[config.mk]
export PLATFORM = asap7
export DESIGN_NAME = instr_encoder
export DESIGN_NICKNAME = d
export VERILOG_FILES = /design/src/rtl/instr_encoder.sv
export SDC_FILE = /design/constraint.sdc
export NUM_CORES = 1
export LEC_CHECK = 0
export BUFFER_PORTS_ARGS = -buffer_cell BUFx4_ASAP7_75t_R
export CORE_ASPECT_RATIO = 1.2
export CORE_UTILIZATION = 55
export CORNER = BC
export CTS_BUF_LIST = BUFx8_ASAP7_75t_R
export CTS_CLUSTER_SIZE = 20
export DETAILED_ROUTE_END_ITERATION = 12
export PLACE_DENSITY = 0.85
export SLEW_MARGIN = 15
export SYNTH_ARGS = -nofsm -noshare
export SYNTH_HDL_FRONTEND = slang
export SYNTH_SLANG_ARGS = --single-unit
[constraint.sdc]
# times in ps, capacitances in fF
create_clock -name clk -period 200 [get_ports clk]
set_input_delay 40 -clock clk [delete_from_list [all_inputs] [get_ports clk]]
set_output_delay 40 -clock clk [all_outputs]
set_load 0.5 [all_outputs]
[src/rtl/instr_encoder.sv]
// RV32 instruction encoder: {kind, alu_op, regs, imm} requests in, 32-bit words out.
// Encoded words queue in a small FIFO and drain over a valid/ready port.
module instr_encoder #(
    parameter int DEPTH = 4,
    parameter int CNT_W = 8
) (
    input  logic             clk,
    input  logic             reset,
    input  logic             flush,
    input  logic             req_valid,
    output logic             req_ready,
    input  logic [1:0]       req_kind,
    input  logic [3:0]       req_alu_op,
    input  logic [4:0]       req_rd,
    input  logic [4:0]       req_rs1,
    input  logic [4:0]       req_rs2,
    input  logic [19:0]      req_imm,
    output logic             inst_valid,
    input  logic             inst_ready,
    output logic [31:0]      inst_word,
    output logic             illegal,
    output logic [CNT_W-1:0] illegal_count
);

    localparam int AW = $clog2(DEPTH);

    localparam logic [6:0] OP_REG   = 7'h33;
    localparam logic [6:0] OP_IMM   = 7'h13;
    localparam logic [6:0] OP_AUIPC = 7'h17;
    localparam logic [6:0] OP_LOAD  = 7'h03;
    localparam logic [6:0] OP_STORE = 7'h23;

    localparam logic [1:0] K_LOAD  = 2'b00;
    localparam logic [1:0] K_IMM   = 2'b01;
    localparam logic [1:0] K_STORE = 2'b10;
    localparam logic [1:0] K_REG   = 2'b11;

    logic [2:0]  f3;
    logic [6:0]  f7;
    logic        rr_ok;
    logic        is_shift;
    logic [31:0] enc_word;
    logic        enc_ok;

    // funct3/funct7 shared by register and immediate ALU forms
    always_comb begin
        f3       = 3'b000;
        f7       = 7'h00;
        rr_ok    = 1'b1;
        is_shift = 1'b0;
        unique case (req_alu_op)
            4'b0001: f3 = 3'b000;
            4'b0010: f7 = 7'h20;
            4'b0110: begin
                f3       = 3'b001;
                is_shift = 1'b1;
            end
            4'b1010: f3 = 3'b010;
            4'b1011: f3 = 3'b011;
            4'b0011: f3 = 3'b100;
            4'b0111: begin
                f3       = 3'b101;
                is_shift = 1'b1;
            end
            4'b1001: begin
                f3       = 3'b101;
                f7       = 7'h20;
                is_shift = 1'b1;
            end
            4'b0100: f3 = 3'b110;
            4'b0101: f3 = 3'b111;
            4'b1110: f7 = 7'h01;
            4'b1111: begin
                f3 = 3'b100;
                f7 = 7'h01;
            end
            default: rr_ok = 1'b0;
        endcase
    end

    always_comb begin
        enc_word = 32'h0000_0013;
        enc_ok   = 1'b1;
        if (req_alu_op != 4'b0000) begin
            unique case (req_kind)
                K_REG: begin
                    enc_ok   = rr_ok;
                    enc_word = {f7, req_rs2, req_rs1, f3, req_rd, OP_REG};
                end
                K_IMM: begin
                    if (req_alu_op == 4'b1101) begin
                        enc_word = {req_imm, req_rd, OP_AUIPC};
                    end else begin
                        // no immediate form of SUB or the M-extension ops
                        enc_ok = rr_ok && (req_alu_op != 4'b0010)
                                 && (f7 != 7'h01);
                        if (is_shift) begin
                            enc_word = {f7, req_imm[4:0], req_rs1,
                                        f3, req_rd, OP_IMM};
                        end else begin
                            enc_word = {req_imm[11:0], req_rs1,
                                        f3, req_rd, OP_IMM};
                        end
                    end
                end
                K_LOAD: begin
                    enc_ok   = (req_alu_op == 4'b0001);
                    enc_word = {req_imm[11:0], req_rs1, 3'b010,
                                req_rd, OP_LOAD};
                end
                K_STORE: begin
                    enc_ok   = (req_alu_op == 4'b0001);
                    enc_word = {req_imm[11:5], req_rs2, req_rs1, 3'b010,
                                req_imm[4:0], OP_STORE};
                end
                default: enc_ok = 1'b0;
            endcase
        end
    end

    logic [AW:0] wr_ptr;
    logic [AW:0] rd_ptr;
    logic [31:0] mem [DEPTH];
    logic        empty;
    logic        full;
    logic        accept;
    logic        push;
    logic        pop;

    assign empty = (wr_ptr == rd_ptr);
    assign full  = (wr_ptr[AW] != rd_ptr[AW])
                   && (wr_ptr[AW-1:0] == rd_ptr[AW-1:0]);

    assign req_ready  = !full;
    assign inst_valid = !empty;
    assign inst_word  = empty ? 32'h0 : mem[rd_ptr[AW-1:0]];

    assign accept = req_valid && req_ready;
    assign push   = accept && enc_ok && !flush;
    assign pop    = inst_valid && inst_ready && !flush;

    always_ff @(posedge clk or posedge reset) begin
        if (reset) begin
            wr_ptr        <= '0;
            rd_ptr        <= '0;
            illegal       <= 1'b0;
            illegal_count <= '0;
        end else begin
            if (flush) begin
                wr_ptr <= '0;
                rd_ptr <= '0;
            end else begin
                if (push) wr_ptr <= wr_ptr + (AW+1)'(1);
                if (pop)  rd_ptr <= rd_ptr + (AW+1)'(1);
            end
            illegal <= accept && !enc_ok;
            if (accept && !enc_ok && (illegal_count != '1)) begin
                illegal_count <= illegal_count + CNT_W'(1);
            end
        end
    end

    always_ff @(posedge clk) begin
        if (push) mem[wr_ptr[AW-1:0]] <= enc_word;
    end

endmodule

Yosys cells after proc, flatten, opt, wreduce, memory -nomap -nowiden
Memory sizes are Yosys's and may differ from the RTL's.
Cells that the tools add are included.
Word-level totals
  register bits after elaboration: 15
  RAM bits: 128
  input port bits: 46
  output and inout port bits: 43
  word-level logic and storage cells: 73
  memories kept: 1
Memory list
  mem: words 4, width 32, read ports 1, clocked after memory_dff 0, wr ports 1, RTL line 123  | logic [31:0] mem [DEPTH];
Cells by class
  $add $sub $neg: 3
  equal/unequal tests: 22
  muxes and demuxes: 18
  reduce and logical (&&, ||, !) cells: 25
Operator list (number)
  32-bit 2-to-1 mux: 4
  32-bit one-hot mux with 4 select lines: 1
  4-bit == test, second input constant: 6
  3-bit one-hot mux with 7 select lines: 1
  4-bit by 3-bit == test with 1-bit output, second input constant: 4
  3-bit 2-to-1 mux: 4
  6-bit one-hot mux with 2 select lines: 1
  12-bit OR reduction: 1
  1-bit logical AND: 10
  2-bit OR reduction: 5
  8-bit by 1-bit adder with 8-bit output, second input constant: 1
  4-bit by 2-bit == test with 1-bit output, second input constant: 2
  8-bit != test, second input constant: 1
  7-bit by 1-bit != test with 1-bit output, second input constant: 1
  3-bit by 1-bit adder with 3-bit output, second input constant: 2
  1-bit 2-to-1 mux: 6
  2-bit == test, second input constant: 2
  4-bit by 1-bit == test with 1-bit output, second input constant: 1
  1-bit zero test: 4
  4-bit by 2-bit != test with 1-bit output, second input constant: 1
  2-bit nonzero test: 2
  4-bit nonzero test: 1
  3-bit == test: 1
  1-bit one-hot mux with 3 select lines: 1
  5 further kinds: 5

Depth between registers and ports, before layout
Gate-level depths: netlist of the first run.
  depth after elaboration: 12
  mapped depth: 9
  mapped depth without buffers: 6

Worst setup path after synthesis of the first run
Ideal clock, no wire load.
  path type: register to register
  start point: register wr_ptr[0]
  end point: memory mem[1][10]
  setup time: 15.1 ps
  data arrival time: 204.6 ps
  required time: 184.9 ps
  path slack: -19.7 ps
  cell stages (with the launch flop): 9
  path buffers: 2
  period minus slack after synthesis: 219.7 ps
  cells stage by stage: DFFASRHQNx1 XNOR2x2 AND3x2 OR4x1 AO21x1 BUFx6f BUFx6f NAND2x1 OA21x2
On the way
  word-level cells in the longest chain between the ends: 8
Ends and longest elaborated chain
  start, declared: RTL line 121  | logic [AW:0] wr_ptr;
  start signal, assigned: RTL line 153  | if (push) wr_ptr <= wr_ptr + (AW+1)'(1);
  2-bit == test: RTL line 132  | && (wr_ptr[AW-1:0] == rd_ptr[AW-1:0]);
  1-bit logical AND: RTL line 132
  1-bit zero test: RTL line 134  | assign req_ready = !full;
  1-bit logical AND: RTL line 138  | assign accept = req_valid && req_ready;
  1-bit logical AND (2 in a row): RTL line 139  | assign push = accept && enc_ok && !flush;
  1-bit 2-to-1 mux: RTL line 164  | if (push) mem[wr_ptr[AW-1:0]] <= enc_word;
  1-bit 2-to-1 mux (not written as such): RTL line 164
  end, declared: RTL line 123
Parallel ways exist; a longest one is shown, timed or not.

Final worst setup path of the first run
  start point: register rd_ptr[1]
  end point: output port inst_word[21]
On the way
  word-level cells in the longest chain between the ends: 2
  elaborated cells between the ends (all ways): 3
  classes of those cells: eq/ne (1); mux (1); memory (1)
Ends and longest elaborated chain
  start, declared: RTL line 122  | logic [AW:0] rd_ptr;
  start signal, assigned: RTL line 154  | if (pop) rd_ptr <= rd_ptr + (AW+1)'(1);
  memory read 4 x 32 bit or 3-bit == test (tied branches)
  32-bit 2-to-1 mux (*): RTL line 136  | assign inst_word = empty ? 32'h0 : mem[rd_ptr[AW-1:0]];
  end, declared: RTL line 20  | output logic [31:0] inst_word,
Every way passes the cells marked *; elsewhere a longest branch is shown, timed or not.

==> metrics, run 1 <==
number of buffers and inverters on the critical path=3; largest driver fanout on the critical path=27; maximum number of pins on one net before global-route repair=31; setup TNS after final layout=-2651 ps; starting density of the core=55.8%; antenna diode count=0; count of cell types in the netlist=36; Die Wd=14.3 µm; Worst Tran Pin Value=90.3 ps; top achievable clock speed=a little under 4000 MHz; CTS tree=built; number of global-route vias before repair=just over 7,000; Root Buffer Master=BUFx8_ASAP7_75t_R; post-cts hold buffer count=0; RSZ-0062 raised after global routing=yes; later-pin clock latency in the skew report=between 40 and 50 ps; Setup crit end kind=output pin; number of top-level design ports=89; Die Outline Area=239 µm²; IR drop worst, VDD=7610 µV; Final Max Tran Viols=0; final design instance area without fill=125 µm²; endpoint of the worst register-to-register path=mem[2][11]; data arrival time at the worst-slack endpoint=217 ps; cell-by-cell trace of the critical path=BUFx6f -> BUFx12f -> NAND2x1 -> OA211x2 -> OA21x2 -> BUFx4; share of post-route cells with drive strength above 1=50.0%; sum of routed wire length over all layers=2.33 mm; dominant cell type by area after synthesis=DFFHQNx1_ASAP7_75t_R; DRC errors left=0; Worst path max stage delay=49 ps; routability congestion estimate=0.560; endpoints failing setup=roughly 150; via count of the routed design=around 8,000; Leak=92.8 nW; wire length of the first global-routing pass=3.56 mm; final period utilization=128%; DRC marker count from the first detailed-route iteration=201; buffers added on ports=86; cell type group with the largest total delay on the critical path=buffers and inverters; placed cell area=114 µm²; worst clock skew=2.60 ps; clk buf depth=2; violations in the final reports=setup timing; clock-pin slew of the registers on the worst-case setup and hold paths=13 ps; Worst Reg2Reg Path Length in Cells=8; biggest area contributors in the synthesized netlist=DFFHQNx1_ASAP7_75t_R 33%, NAND2x1_ASAP7_75t_R 15%, OA21x2_ASAP7_75t_R 15%; CP Launch Type=register; worst-case register-to-register setup slack=-18 ps; synthesized area=between 90 and 100 µm²; required time of the critical path=160 ps; placed wire-length estimate after detailed placement=1.43 mm; fin crit period=257 ps; final hold violations=0; proportion of netlist area held by the largest area contributor=approximately 33%; yosys warns=1; start of the worst register-to-register path=wr_ptr[0]; deepest level of the CTS H-tree=4; relative slew slack=71.8%; classification of the worst-slack hold path=primary input to async pin; power density over the cells=approximately 32,000 nW/µm²; overall fraction of global-route tracks in use=between 10% and 20%; master of the slowest instance on the critical path=DFFASRHQNx1_ASAP7_75t_R; number of cells on the critical path=6; placeable core region=178 µm²; average cell area after synthesis=0.126 µm²; reported max-cap violation count=0; via density per instance=approximately 7.2; final worst-path setup slack=-56.6 ps; router iterations before antenna repair=4; clock buffers created by TritonCTS=17; Worst Hold Margin=roughly 17 ps; worst setup path category=register to output pin; layout-stage area growth over the synthesis result=26.3%; sequential cell area fraction in the yosys report=38.6%; final-stage net count=1,007; post-synthesis instance total=789; total global routing overflow=0; synthesized flop and latch total=127; number of filler cells placed in the layout=759; die height=16.7 µm; result of the run=complete, but fails checks; average detailed-routed wire length per instance=2.15 µm; number of placement rows=54; clock tree sinks=127; remaining number of nets flagged by the antenna check after routing=0
## cell usage in the layout, fill, tap and decap left out, types with 3 or more instances in the layout
master / n
NAND2x1_ASAP7_75t_R: 173
DFFASRHQNx1_ASAP7_75t_R: 15
OA211x2_ASAP7_75t_R: 60
BUFx8_ASAP7_75t_R: 20
AND3x1_ASAP7_75t_R: 9
XNOR2x2_ASAP7_75t_R: 6
AO22x1_ASAP7_75t_R: 3
OR3x1_ASAP7_75t_R: 3
OA21x2_ASAP7_75t_R: 142
AO222x2_ASAP7_75t_R: 3
AND2x2_ASAP7_75t_R: 24
INVx2_ASAP7_75t_R: 5
XNOR2x1_ASAP7_75t_R: 3
XOR2x2_ASAP7_75t_R: 3
DFFHQNx1_ASAP7_75t_R: 112
AOI21x1_ASAP7_75t_R: 7
BUFx12f_ASAP7_75t_R: 7
BUFx2_ASAP7_75t_R: 7
AND3x2_ASAP7_75t_R: 3
BUFx6f_ASAP7_75t_R: 62
BUFx3_ASAP7_75t_R: 59
AO21x2_ASAP7_75t_R: 7
OAI21x1_ASAP7_75t_R: 3
AO32x1_ASAP7_75t_R: 9
OR4x1_ASAP7_75t_R: 8
AO21x1_ASAP7_75t_R: 22
INVx4_ASAP7_75t_R: 5
TIEHIx1_ASAP7_75t_R: 15
NOR2x1_ASAP7_75t_R: 15
INVx1_ASAP7_75t_R: 80
BUFx4f_ASAP7_75t_R: 3
BUFx4_ASAP7_75t_R: 62
## sequential cells by signal (all words and copies together), names as in the netlist
signal	cells
rd_ptr	3
illegal	1
mem	112
wr_ptr	3
illegal_count	8
## synth_stat cells
| library cell | count |
|---|---|
| AND2x2_ASAP7_75t_R | 24 |
| AND3x1_ASAP7_75t_R | 11 |
| AND3x2_ASAP7_75t_R | 1 |
| AND4x1_ASAP7_75t_R | 2 |
| AND5x1_ASAP7_75t_R | 1 |
| AO21x1_ASAP7_75t_R | 26 |
| AO221x1_ASAP7_75t_R | 1 |
| AO222x2_ASAP7_75t_R | 3 |
| AO22x1_ASAP7_75t_R | 3 |
| AO31x2_ASAP7_75t_R | 1 |
| AO32x1_ASAP7_75t_R | 9 |
| AOI21x1_ASAP7_75t_R | 7 |
| AOI22x1_ASAP7_75t_R | 1 |
| BUFx2_ASAP7_75t_R | 40 |
| BUFx3_ASAP7_75t_R | 13 |
| BUFx6f_ASAP7_75t_R | 12 |
| DFFASRHQNx1_ASAP7_75t_R | 15 |
| DFFHQNx1_ASAP7_75t_R | 112 |
| INVx1_ASAP7_75t_R | 78 |
| INVx2_ASAP7_75t_R | 2 |
| NAND2x1_ASAP7_75t_R | 174 |
| NOR2x1_ASAP7_75t_R | 15 |
| NOR3x1_ASAP7_75t_R | 2 |
| OA211x2_ASAP7_75t_R | 60 |
| OA21x2_ASAP7_75t_R | 142 |
| OA31x2_ASAP7_75t_R | 1 |
| OAI21x1_ASAP7_75t_R | 3 |
| OAI22x1_ASAP7_75t_R | 2 |
| OR2x2_ASAP7_75t_R | 3 |
| OR3x1_ASAP7_75t_R | 3 |
| OR4x1_ASAP7_75t_R | 8 |
| TIEHIx1_ASAP7_75t_R | 1 |
| TIELOx1_ASAP7_75t_R | 1 |
| XNOR2x1_ASAP7_75t_R | 3 |
| XNOR2x2_ASAP7_75t_R | 6 |
| XOR2x2_ASAP7_75t_R | 3 |
## metrics by stage
stage / instances / util [%] / setup slack, ps / power, W
3_3_place_gp: 1015 / 64.2 / -17.6 / 0.00298
3_5_place_dp: 1015 / 64.2 / -18.8 / 0.00300
2_1_floorplan: 804 / - / -19.7 / 0.00260
6_report: 1082 / 70.5 / -56.6 / 0.00399
4_1_cts: 1071 / 69.3 / -56.5 / 0.00392
5_1_grt: 1082 / 70.5 / -63.5 / 0.00409
## cells by family (layout without fill, tap and decap cells)
kind of cell,count (synthesis),in the layout,share of synthesized area (%)
compound gates,259,262,28.1
xor+xnor,12,12,1.98
buf+inv,145,312,9.39
flops,127,127,38.6
other cells,2,17,0.0881
simple gates,244,244,21.8
## cell type report
| cell class | count | area [µm²] | share of cell area (%) |
|---|---|---|---|
| clock buffers | 20 | 3.50 | 2.79 |
| clock inverters | 12 | 0.846 | 0.674 |
| inverters | 80 | 3.53 | 2.81 |
| multi-input cells | 518 | 52.1 | 41.6 |
| flip-flops and latches | 127 | 38.3 | 30.6 |
| well taps | 108 | 3.15 | 2.51 |
| tie cells | 17 | 0.744 | 0.593 |
| repair buffers | 200 | 23.2 | 18.5 |
## timing repair
action	in CTS	in global routing
setup buffers	3	7
gates cloned	21	4
pin swaps	2	5
resized for setup	93	33
setup endpoints to repair	152	155
## worst reg2reg max path: stages (launching register included)
cell and delay [ps]:
DFFASRHQNx1_ASAP7_75t_R 44, XNOR2x2_ASAP7_75t_R 29, AND3x2_ASAP7_75t_R 18, OR4x1_ASAP7_75t_R 30
BUFx3_ASAP7_75t_R 16, AO21x2_ASAP7_75t_R 27, BUFx6f_ASAP7_75t_R 18, BUFx6f_ASAP7_75t_R 15
OA21x2_ASAP7_75t_R 17
## how the worst max path moves through the flow
stage                                to      start  slack [ps]
final                     inst_word[21]  rd_ptr[1]         -57
after global routing      inst_word[21]  rd_ptr[1]         -64
after CTS                 inst_word[22]  rd_ptr[1]         -56
after detailed placement     mem[2][19]  rd_ptr[0]         -19
after global placement       mem[2][19]  rd_ptr[0]         -18
after floorplan              mem[1][10]  wr_ptr[0]         -20
## layer usage
metal	routed length, µm	global-route usage [%]	share of wire (%)	vias to the layer above
M7	0	0	0	-
M3	1170	24.0	50	602
M6	0	0	0	0
M5	84	4.00	3.6	0
M4	327	3.77	14	76
M2	741	24.7	32	4134
M1	-	-	-	2955
## power breakdown
group / internal (W) / switching [W] / leakage (nW)
Clock: 0.000475 / 0.000392 / 3.60
Sequential: 0.00134 / 0.000193 / 17.0
Combinational: 0.00104 / 0.000556 / 72.3
Power figures use the tool's default switching activity.
==> run 2, diff against run 1 <==
--- a/config.mk
+++ b/config.mk
@@ -7,12 +7,12 @@
 export LEC_CHECK = 0
 export BUFFER_PORTS_ARGS = -buffer_cell BUFx4_ASAP7_75t_R
 export CORE_ASPECT_RATIO = 1.2
-export CORE_UTILIZATION = 55
+export CORE_UTILIZATION = 53
 export CORNER = BC
 export CTS_BUF_LIST = BUFx8_ASAP7_75t_R
 export CTS_CLUSTER_SIZE = 20
 export DETAILED_ROUTE_END_ITERATION = 12
-export PLACE_DENSITY = 0.85
+export PLACE_DENSITY = 0.83
 export SLEW_MARGIN = 15
 export SYNTH_ARGS = -nofsm -noshare
 export SYNTH_HDL_FRONTEND = slang
==> run 2 against run 1 <==
Effect of this change:
- the run still ends with setup timing unresolved
- non-clock buffer count is 24 higher
- clock-buffer cell count is 3 lower
- fmax is 2.4% lower
- power is 5.3% higher
- flip-flop and latch count stayed put
- final cell count is 2.0% higher
- critical path depth is 2 higher
- hold slack worse by 2.0 ps
- first-iteration DRC count is 17% lower
- clock skew is 0.89 ps higher
- sequential share of layout area is 2.3 points lower
- die area is 3.3% higher
- highest routed layer is now M7
==> metrics, run 2 (same netlist as run 1, synthesis figures left out) <==
post-layout instance count excluding filler cells=1,104 (+2.0%); setup TNS after final layout=-6476 ps (-3825 ps); router iterations before antenna repair=4 (unchanged); DRC errors left=0 (unchanged); worst clock skew=3.49 ps (+0.889 ps); maximum number of pins on one net before global-route repair=37 (+19%); footprint of the flip-flops and latches=38.3 µm² (unchanged); RSZ-0062 raised after global routing=yes; reported max-cap violation count=0 (unchanged); placeable core region=184 µm² (+3.7%); top achievable clock speed=3800 MHz (-2.4%); Die Wd=14.5 µm (+1.6%); remaining number of nets flagged by the antenna check after routing=0 (unchanged); post-cts hold buffer count=0 (unchanged); sum of routed wire length over all layers=2.80 mm (+20%); routability congestion estimate=0.533 (-4.9%); Die Outline Area=246 µm² (+3.3%); placed wire-length estimate after detailed placement=1.42 mm (-0.50%); data arrival time at the worst-slack endpoint=223 ps (+6 ps); number of placement rows=55 (+1.9%); classification of the worst-slack hold path=primary input to async pin; average detailed-routed wire length per instance=2.53 µm (+18%); via count of the routed design=8,269 (+6.5%); result of the run=complete, but fails checks; total global routing overflow=0 (unchanged); final worst-path setup slack=-62.8 ps (-6.26 ps); worst setup path category=register to output pin; violations in the final reports=setup timing; overall fraction of global-route tracks in use=12.5% (+0.89 points); relative slew slack=71.4% (-0.35 points); Setup crit end kind=output pin; CTS tree=built; commonest non-fill, non-tap cells in the layout=142 x OA21x2_ASAP7_75t_R, 112 x DFFHQNx1_ASAP7_75t_R, 95 x NAND2x2_ASAP7_75t_R, 79 x NAND2x1_ASAP7_75t_R, 77 x INVx1_ASAP7_75t_R; deepest level of the CTS H-tree=4 (unchanged); number of top-level design ports=89 (unchanged); antenna diode count=0 (unchanged); Root Buffer Master=BUFx8_ASAP7_75t_R; IR drop worst, VDD=9200 µV (+21%); clk buf depth=2 (unchanged); buffers added on ports=86 (unchanged); share of post-route cells with drive strength above 1=61.0% (+11 points); Final Max Tran Viols=0 (unchanged); Leak=110 nW (+18%); starting density of the core=53.9% (-2.0 points); via density per instance=7.49 (+4.3%); final period utilization=131% (+3.1 points); layout-stage area growth over the synthesis result=36.7%; flip-flop count of the largest register, all copies and words added=112 (unchanged); combined area of the multi-input logic cells=57.6 µm² (+11%); final-stage net count=1,028 (+2.1%); placed cell area=114 µm² (about the same); Worst Tran Pin Value=91.4 ps (+1.13 ps); CP Launch Type=register; clock tree sinks=127 (unchanged); number of filler cells placed in the layout=666 (-12%); die height=17.0 µm (+1.7%); Worst Hold Margin=15.2 ps (-1.97 ps); final hold violations=0 (unchanged); endpoints failing setup=157 (+5.4%); number of placed instances with taps included=1,016 (+0.099%); required time of the critical path=160 ps (about the same); largest driver fanout on the critical path=7 (-74%); leading cell type in the layout, fill and taps excluded=OA21x2_ASAP7_75t_R; clock buffers created by TritonCTS=17 (unchanged); clock-pin slew of the registers on the worst-case setup and hold paths=14 ps (about the same); fin crit period=263 ps (+6.26 ps); wire length of the first global-routing pass=3.88 mm (+9.0%); later-pin clock latency in the skew report=48 ps (about the same); DRC marker count from the first detailed-route iteration=166 (-17%); number of global-route vias before repair=7,654 (+5.7%); power density over the cells=31,000 nW/µm² (-2.7%); final design instance area without fill=136 µm² (+8.3%)
run 2: cell type report:
type / count / share of cell area [%]
Timing Repair Buffer: 224 / 20.6
Sequential cell: 127 / 28.2
Inverter: 80 / 2.62
Clock inverter: 14 / 0.988
Multi-Input combinational cell: 515 / 42.4
Clock buffer: 17 / 2.19
Tie cell: 17 / 0.547
Tap cell: 110 / 2.36
run 2: timing repair:
item / 4_1_cts / 5_1_grt
resized for setup: 193 / 86
gates cloned: 26 / 3
pin swaps: 17 / 11
setup buffers: 25 / 9
endpoints found under the setup margin: 152 / 157
run 2: layer usage:
| metal | track usage (%) | share of wire [%] | wire, µm | up-vias |
|---|---|---|---|---|
| M7 | 0 | 0.036 | 1 | - |
| M6 | 0 | 0 | 0 | 2 |
| M5 | 3.21 | 3.8 | 106 | 2 |
| M4 | 3.83 | 13 | 372 | 115 |
| M3 | 27.4 | 52 | 1460 | 726 |
| M2 | 26.1 | 31 | 854 | 4432 |
| M1 | - | - | - | 2992 |
run 2: report_power, final:
part	switching, W	internal, W	leakage (nW)
Combinational	0.000608	0.00114	89.1
Clock	0.000432	0.000421	3.40
Sequential	0.000265	0.00134	17.0
Total	0.00131	0.00290	110
run 2: path summary, 6_finish.rpt:
kind	endpoint	startpoint	cells past startpoint	slack, ps
max	inst_word[31]	rd_ptr[1]	8	-63
max in group asynchronous	rd_ptr[1]	reset	2	165
min reg2reg	illegal_count[7]	illegal_count[7]	1	41
min in group clk	rd_ptr[0]	flush	3	22
max reg2reg	mem[2][23]	rd_ptr[1]	9	-45
min	rd_ptr[2]	reset	2	15
run 2: through the flow:
step                      setup slack [ps]  util (%)  total power, W
final                                -62.8      73.6         0.00421
after global routing                 -67.8      73.6         0.00429
after floorplan                      -19.7         -         0.00260
after global placement               -14.5      61.9         0.00299
after detailed placement             -18.3      61.9         0.00300
after CTS                            -56.5      71.0         0.00403
run 2: critical path, stage by stage, from the launching register on:
cell and delay, ps:
DFFASRHQNx1_ASAP7_75t_R 45, BUFx3_ASAP7_75t_R 18, XNOR2x1_ASAP7_75t_R 18, NAND2x1_ASAP7_75t_R 11, OR2x2_ASAP7_75t_R 20, BUFx6f_ASAP7_75t_R 14, BUFx6f_ASAP7_75t_R 14, OA21x2_ASAP7_75t_R 17
BUFx4_ASAP7_75t_R 17
==> run 3, diff against run 2 <==
--- a/config.mk
+++ b/config.mk
@@ -5,8 +5,7 @@
 export SDC_FILE = /design/constraint.sdc
 export NUM_CORES = 1
 export LEC_CHECK = 0
-export BUFFER_PORTS_ARGS = -buffer_cell BUFx4_ASAP7_75t_R
-export CORE_ASPECT_RATIO = 1.2
+export BUFFER_PORTS_ARGS = -buffer_cell BUFx2_ASAP7_75t_R
 export CORE_UTILIZATION = 53
 export CORNER = BC
 export CTS_BUF_LIST = BUFx8_ASAP7_75t_R
==> run 3 against run 2 <==
Effect of this change:
- the run still ends with setup timing unresolved
- first-iteration DRC count increased by 3.0%
- utilization is 8.1 points lower
- final cell count is 3.2% lower
- critical path depth is 2 lower
- register-to-register slack improved by 23 ps
- die area is essentially flat
- flip-flop and latch count unchanged
- highest routed layer is now M5
- critical endpoint is now inst_word[23]
- sequential power shrank 5%
- non-clock buffer count down 28
==> metrics, run 3 (same netlist as run 1, synthesis figures left out) <==
total global routing overflow=0 (unchanged); placed wire-length estimate after detailed placement=1.44 mm (+1.8%); leading cell type in the layout, fill and taps excluded=NAND2x1_ASAP7_75t_R; worst slack at placement=-10.3 ps (+7.99 ps); DRC errors left=0 (unchanged); data arrival time at the worst-slack endpoint=214 ps (-9 ps); Setup crit end kind=output pin; placeable core region=184 µm² (unchanged); CTS tree=built; portion of total power attributed to sequential cells=39.9% (+1.7 points); remaining number of nets flagged by the antenna check after routing=0 (unchanged); final worst-path setup slack=-54.2 ps (+8.65 ps); layout-stage area growth over the synthesis result=21.7%; commonest non-fill, non-tap cells in the layout=173 x NAND2x1_ASAP7_75t_R, 142 x OA21x2_ASAP7_75t_R, 112 x DFFHQNx1_ASAP7_75t_R, 87 x BUFx2_ASAP7_75t_R, 78 x INVx1_ASAP7_75t_R; violations in the final reports=setup timing; Worst Tran Pin Value=90.4 ps (-0.968 ps); number of top-level design ports=89 (unchanged); clk buf depth=2 (unchanged); IR drop worst, VDD=9060 µV (-1.5%); CP Launch Type=register; fin crit period=254 ps (-8.65 ps); sum of routed wire length over all layers=2.29 mm (-18%); Worst path max stage delay=50 ps (+5 ps); router iterations before antenna repair=4 (unchanged); flip-flop count of the largest register, all copies and words added=112 (unchanged); footprint of the flip-flops and latches=38.3 µm² (unchanged); routability congestion estimate=0.554 (+3.9%); maximum number of pins on one net before global-route repair=36 (-2.7%); Die Outline Area=246 µm² (about the same); average detailed-routed wire length per instance=2.14 µm (-16%); number of placement rows=50 (-9.1%); reported max-cap violation count=0 (unchanged); largest driver fanout on the critical path=20 (+13); proportion of power drawn by the clock network=22.9% (+2.6 points); antenna diode count=0 (unchanged); worst clock skew=3.71 ps (+0.217 ps); deepest level of the CTS H-tree=4 (unchanged); Switch Pwr=0.00114 W (-13%); Root Buffer Master=BUFx8_ASAP7_75t_R; buffers added on ports=86 (unchanged); Internal Power=0.00270 W (-6.8%); final period utilization=127% (-4.3 points); die height=15.7 µm (-7.7%); Leak=87.2 nW (-20%); top achievable clock speed=3930 MHz (+3.4%); clock tree sinks=127 (unchanged); later-pin clock latency in the skew report=48 ps (about the same); result of the run=complete, but fails checks; endpoints failing setup=154 (-1.9%); cell repeated most along the worst path=BUFx6f_ASAP7_75t_R; Logic pwr share=37.2% (-4.4 points); clock-pin slew of the registers on the worst-case setup and hold paths=12 ps (about the same); worst setup path category=register to output pin; number of buffers and inverters on the critical path=3 (-1); combined area of the multi-input logic cells=52.1 µm² (-9.6%); power density over the cells=31,800 nW/µm² (+2.5%); overall fraction of global-route tracks in use=11.0% (-1.5 points); clock buffers created by TritonCTS=17 (unchanged); starting density of the core=53.9% (unchanged); number of global-route vias before repair=6,749 (-12%); share of post-route cells with drive strength above 1=49.8% (-11 points); via count of the routed design=7,737 (-6.4%); cell type group with the largest total delay on the critical path=buffers and inverters; final hold violations=0 (unchanged); DRC marker count from the first detailed-route iteration=171 (+3.0%); Final Max Tran Viols=0 (unchanged); final-stage net count=1,002 (-2.5%); relative slew slack=71.7% (+0.30 points); post-layout total power=0.00384 W (-8.7%); RSZ-0062 raised after global routing=yes; post-cts hold buffer count=0 (unchanged); number of filler cells placed in the layout=853 (+28%); wire length of the first global-routing pass=3.41 mm (-12%); switching share of power=29.6% (-1.4 points); master of the slowest instance on the critical path=DFFASRHQNx1_ASAP7_75t_R; cell-by-cell trace of the critical path=BUFx6f -> BUFx6f -> NAND2x1 -> OA211x2 -> OA21x2 -> BUFx3; classification of the worst-slack hold path=primary input to async pin; via density per instance=7.24 (-3.4%); Die Wd=15.7 µm (+8.2%); required time of the critical path=160 ps (about the same)
## run 3: changes by cell type in the layout (fill, tap and decap cells not counted), moves of 4 or more
cell / change
NAND2x2_ASAP7_75t_R: -94
NAND2x1_ASAP7_75t_R: +94
BUFx12f_ASAP7_75t_R: -11
BUFx4f_ASAP7_75t_R: -4
BUFx3_ASAP7_75t_R: +5
BUFx6f_ASAP7_75t_R: -42
BUFx2_ASAP7_75t_R: +87
BUFx4_ASAP7_75t_R: -63
## run 3: metrics by stage
| step | TNS, ps | util (%) | std cells | hold slack, ps | instance area (µm²) |
|---|---|---|---|---|---|
| after floorplan | -1700 | - | 804 | 38.0 | 100 |
| after global placement | -684 | 60.3 | 1000 | 39.9 | 111 |
| after detailed placement | -875 | 60.3 | 1000 | 39.5 | 111 |
| after CTS | -2372 | 64.8 | 1056 | 10.8 | 120 |
| after global routing | -3803 | 65.6 | 1069 | 10.3 | 121 |
| final | -3161 | 65.6 | 1069 | 9.60 | 121 |
## run 3: worst paths after layout
path | from | end | slack, ps | cells after the start
max | rd_ptr[1] | inst_word[23] | -54 | 6
min | reset | rd_ptr[2] | 10 | 2
max in group asynchronous | reset | wr_ptr[1] | 172 | 2
max reg2reg | rd_ptr[1] | mem[0][19] | -22 | 9
min in group clk | flush | rd_ptr[0] | 16 | 3
min reg2reg | illegal_count[7] | illegal_count[7] | 40 | 1
## run 3: cell type report
| class | instances | share of cell area (%) |
|---|---|---|
| clock inverters | 13 | 0.904 |
| repair buffers | 196 | 15.6 |
| tie cells | 17 | 0.615 |
| inverters | 80 | 2.92 |
| flip-flops and latches | 127 | 31.7 |
| multi-input cells | 517 | 43.1 |
| well taps | 100 | 2.41 |
| clock buffers | 19 | 2.75 |
## run 3: layer usage
metal | track usage (%) | vias up | share of wire (%) | routed length, µm
M1 | - | 2946 | - | -
M2 | 25.3 | 4078 | 35 | 801
M3 | 21.3 | 628 | 48 | 1090
M4 | 3.80 | 85 | 14 | 322
M5 | 3.07 | 0 | 3.3 | 75
M6 | 0 | 0 | 0 | 0
M7 | 0 | - | 0 | 0
## run 3: power groups by stage
stage	logic (W)	registers, W	clock network [W]
after floorplan	0.00105	0.00155	0
after global placement	0.00134	0.00156	0
after detailed placement	0.00135	0.00156	0
after CTS	0.00142	0.00153	0.000878
after global routing	0.00149	0.00154	0.000910
final	0.00143	0.00153	0.000879
## run 3: timing repair
| item | CTS | global route |
|---|---|---|
| setup buffers | 6 | 9 |
| gates resized for setup | 50 | 7 |
| cloned | 18 | 4 |
| endpoints found under the hold margin | 0 | 0 |
| endpoints found under the setup margin | 143 | 154 |
| pin swaps | 4 | 3 |
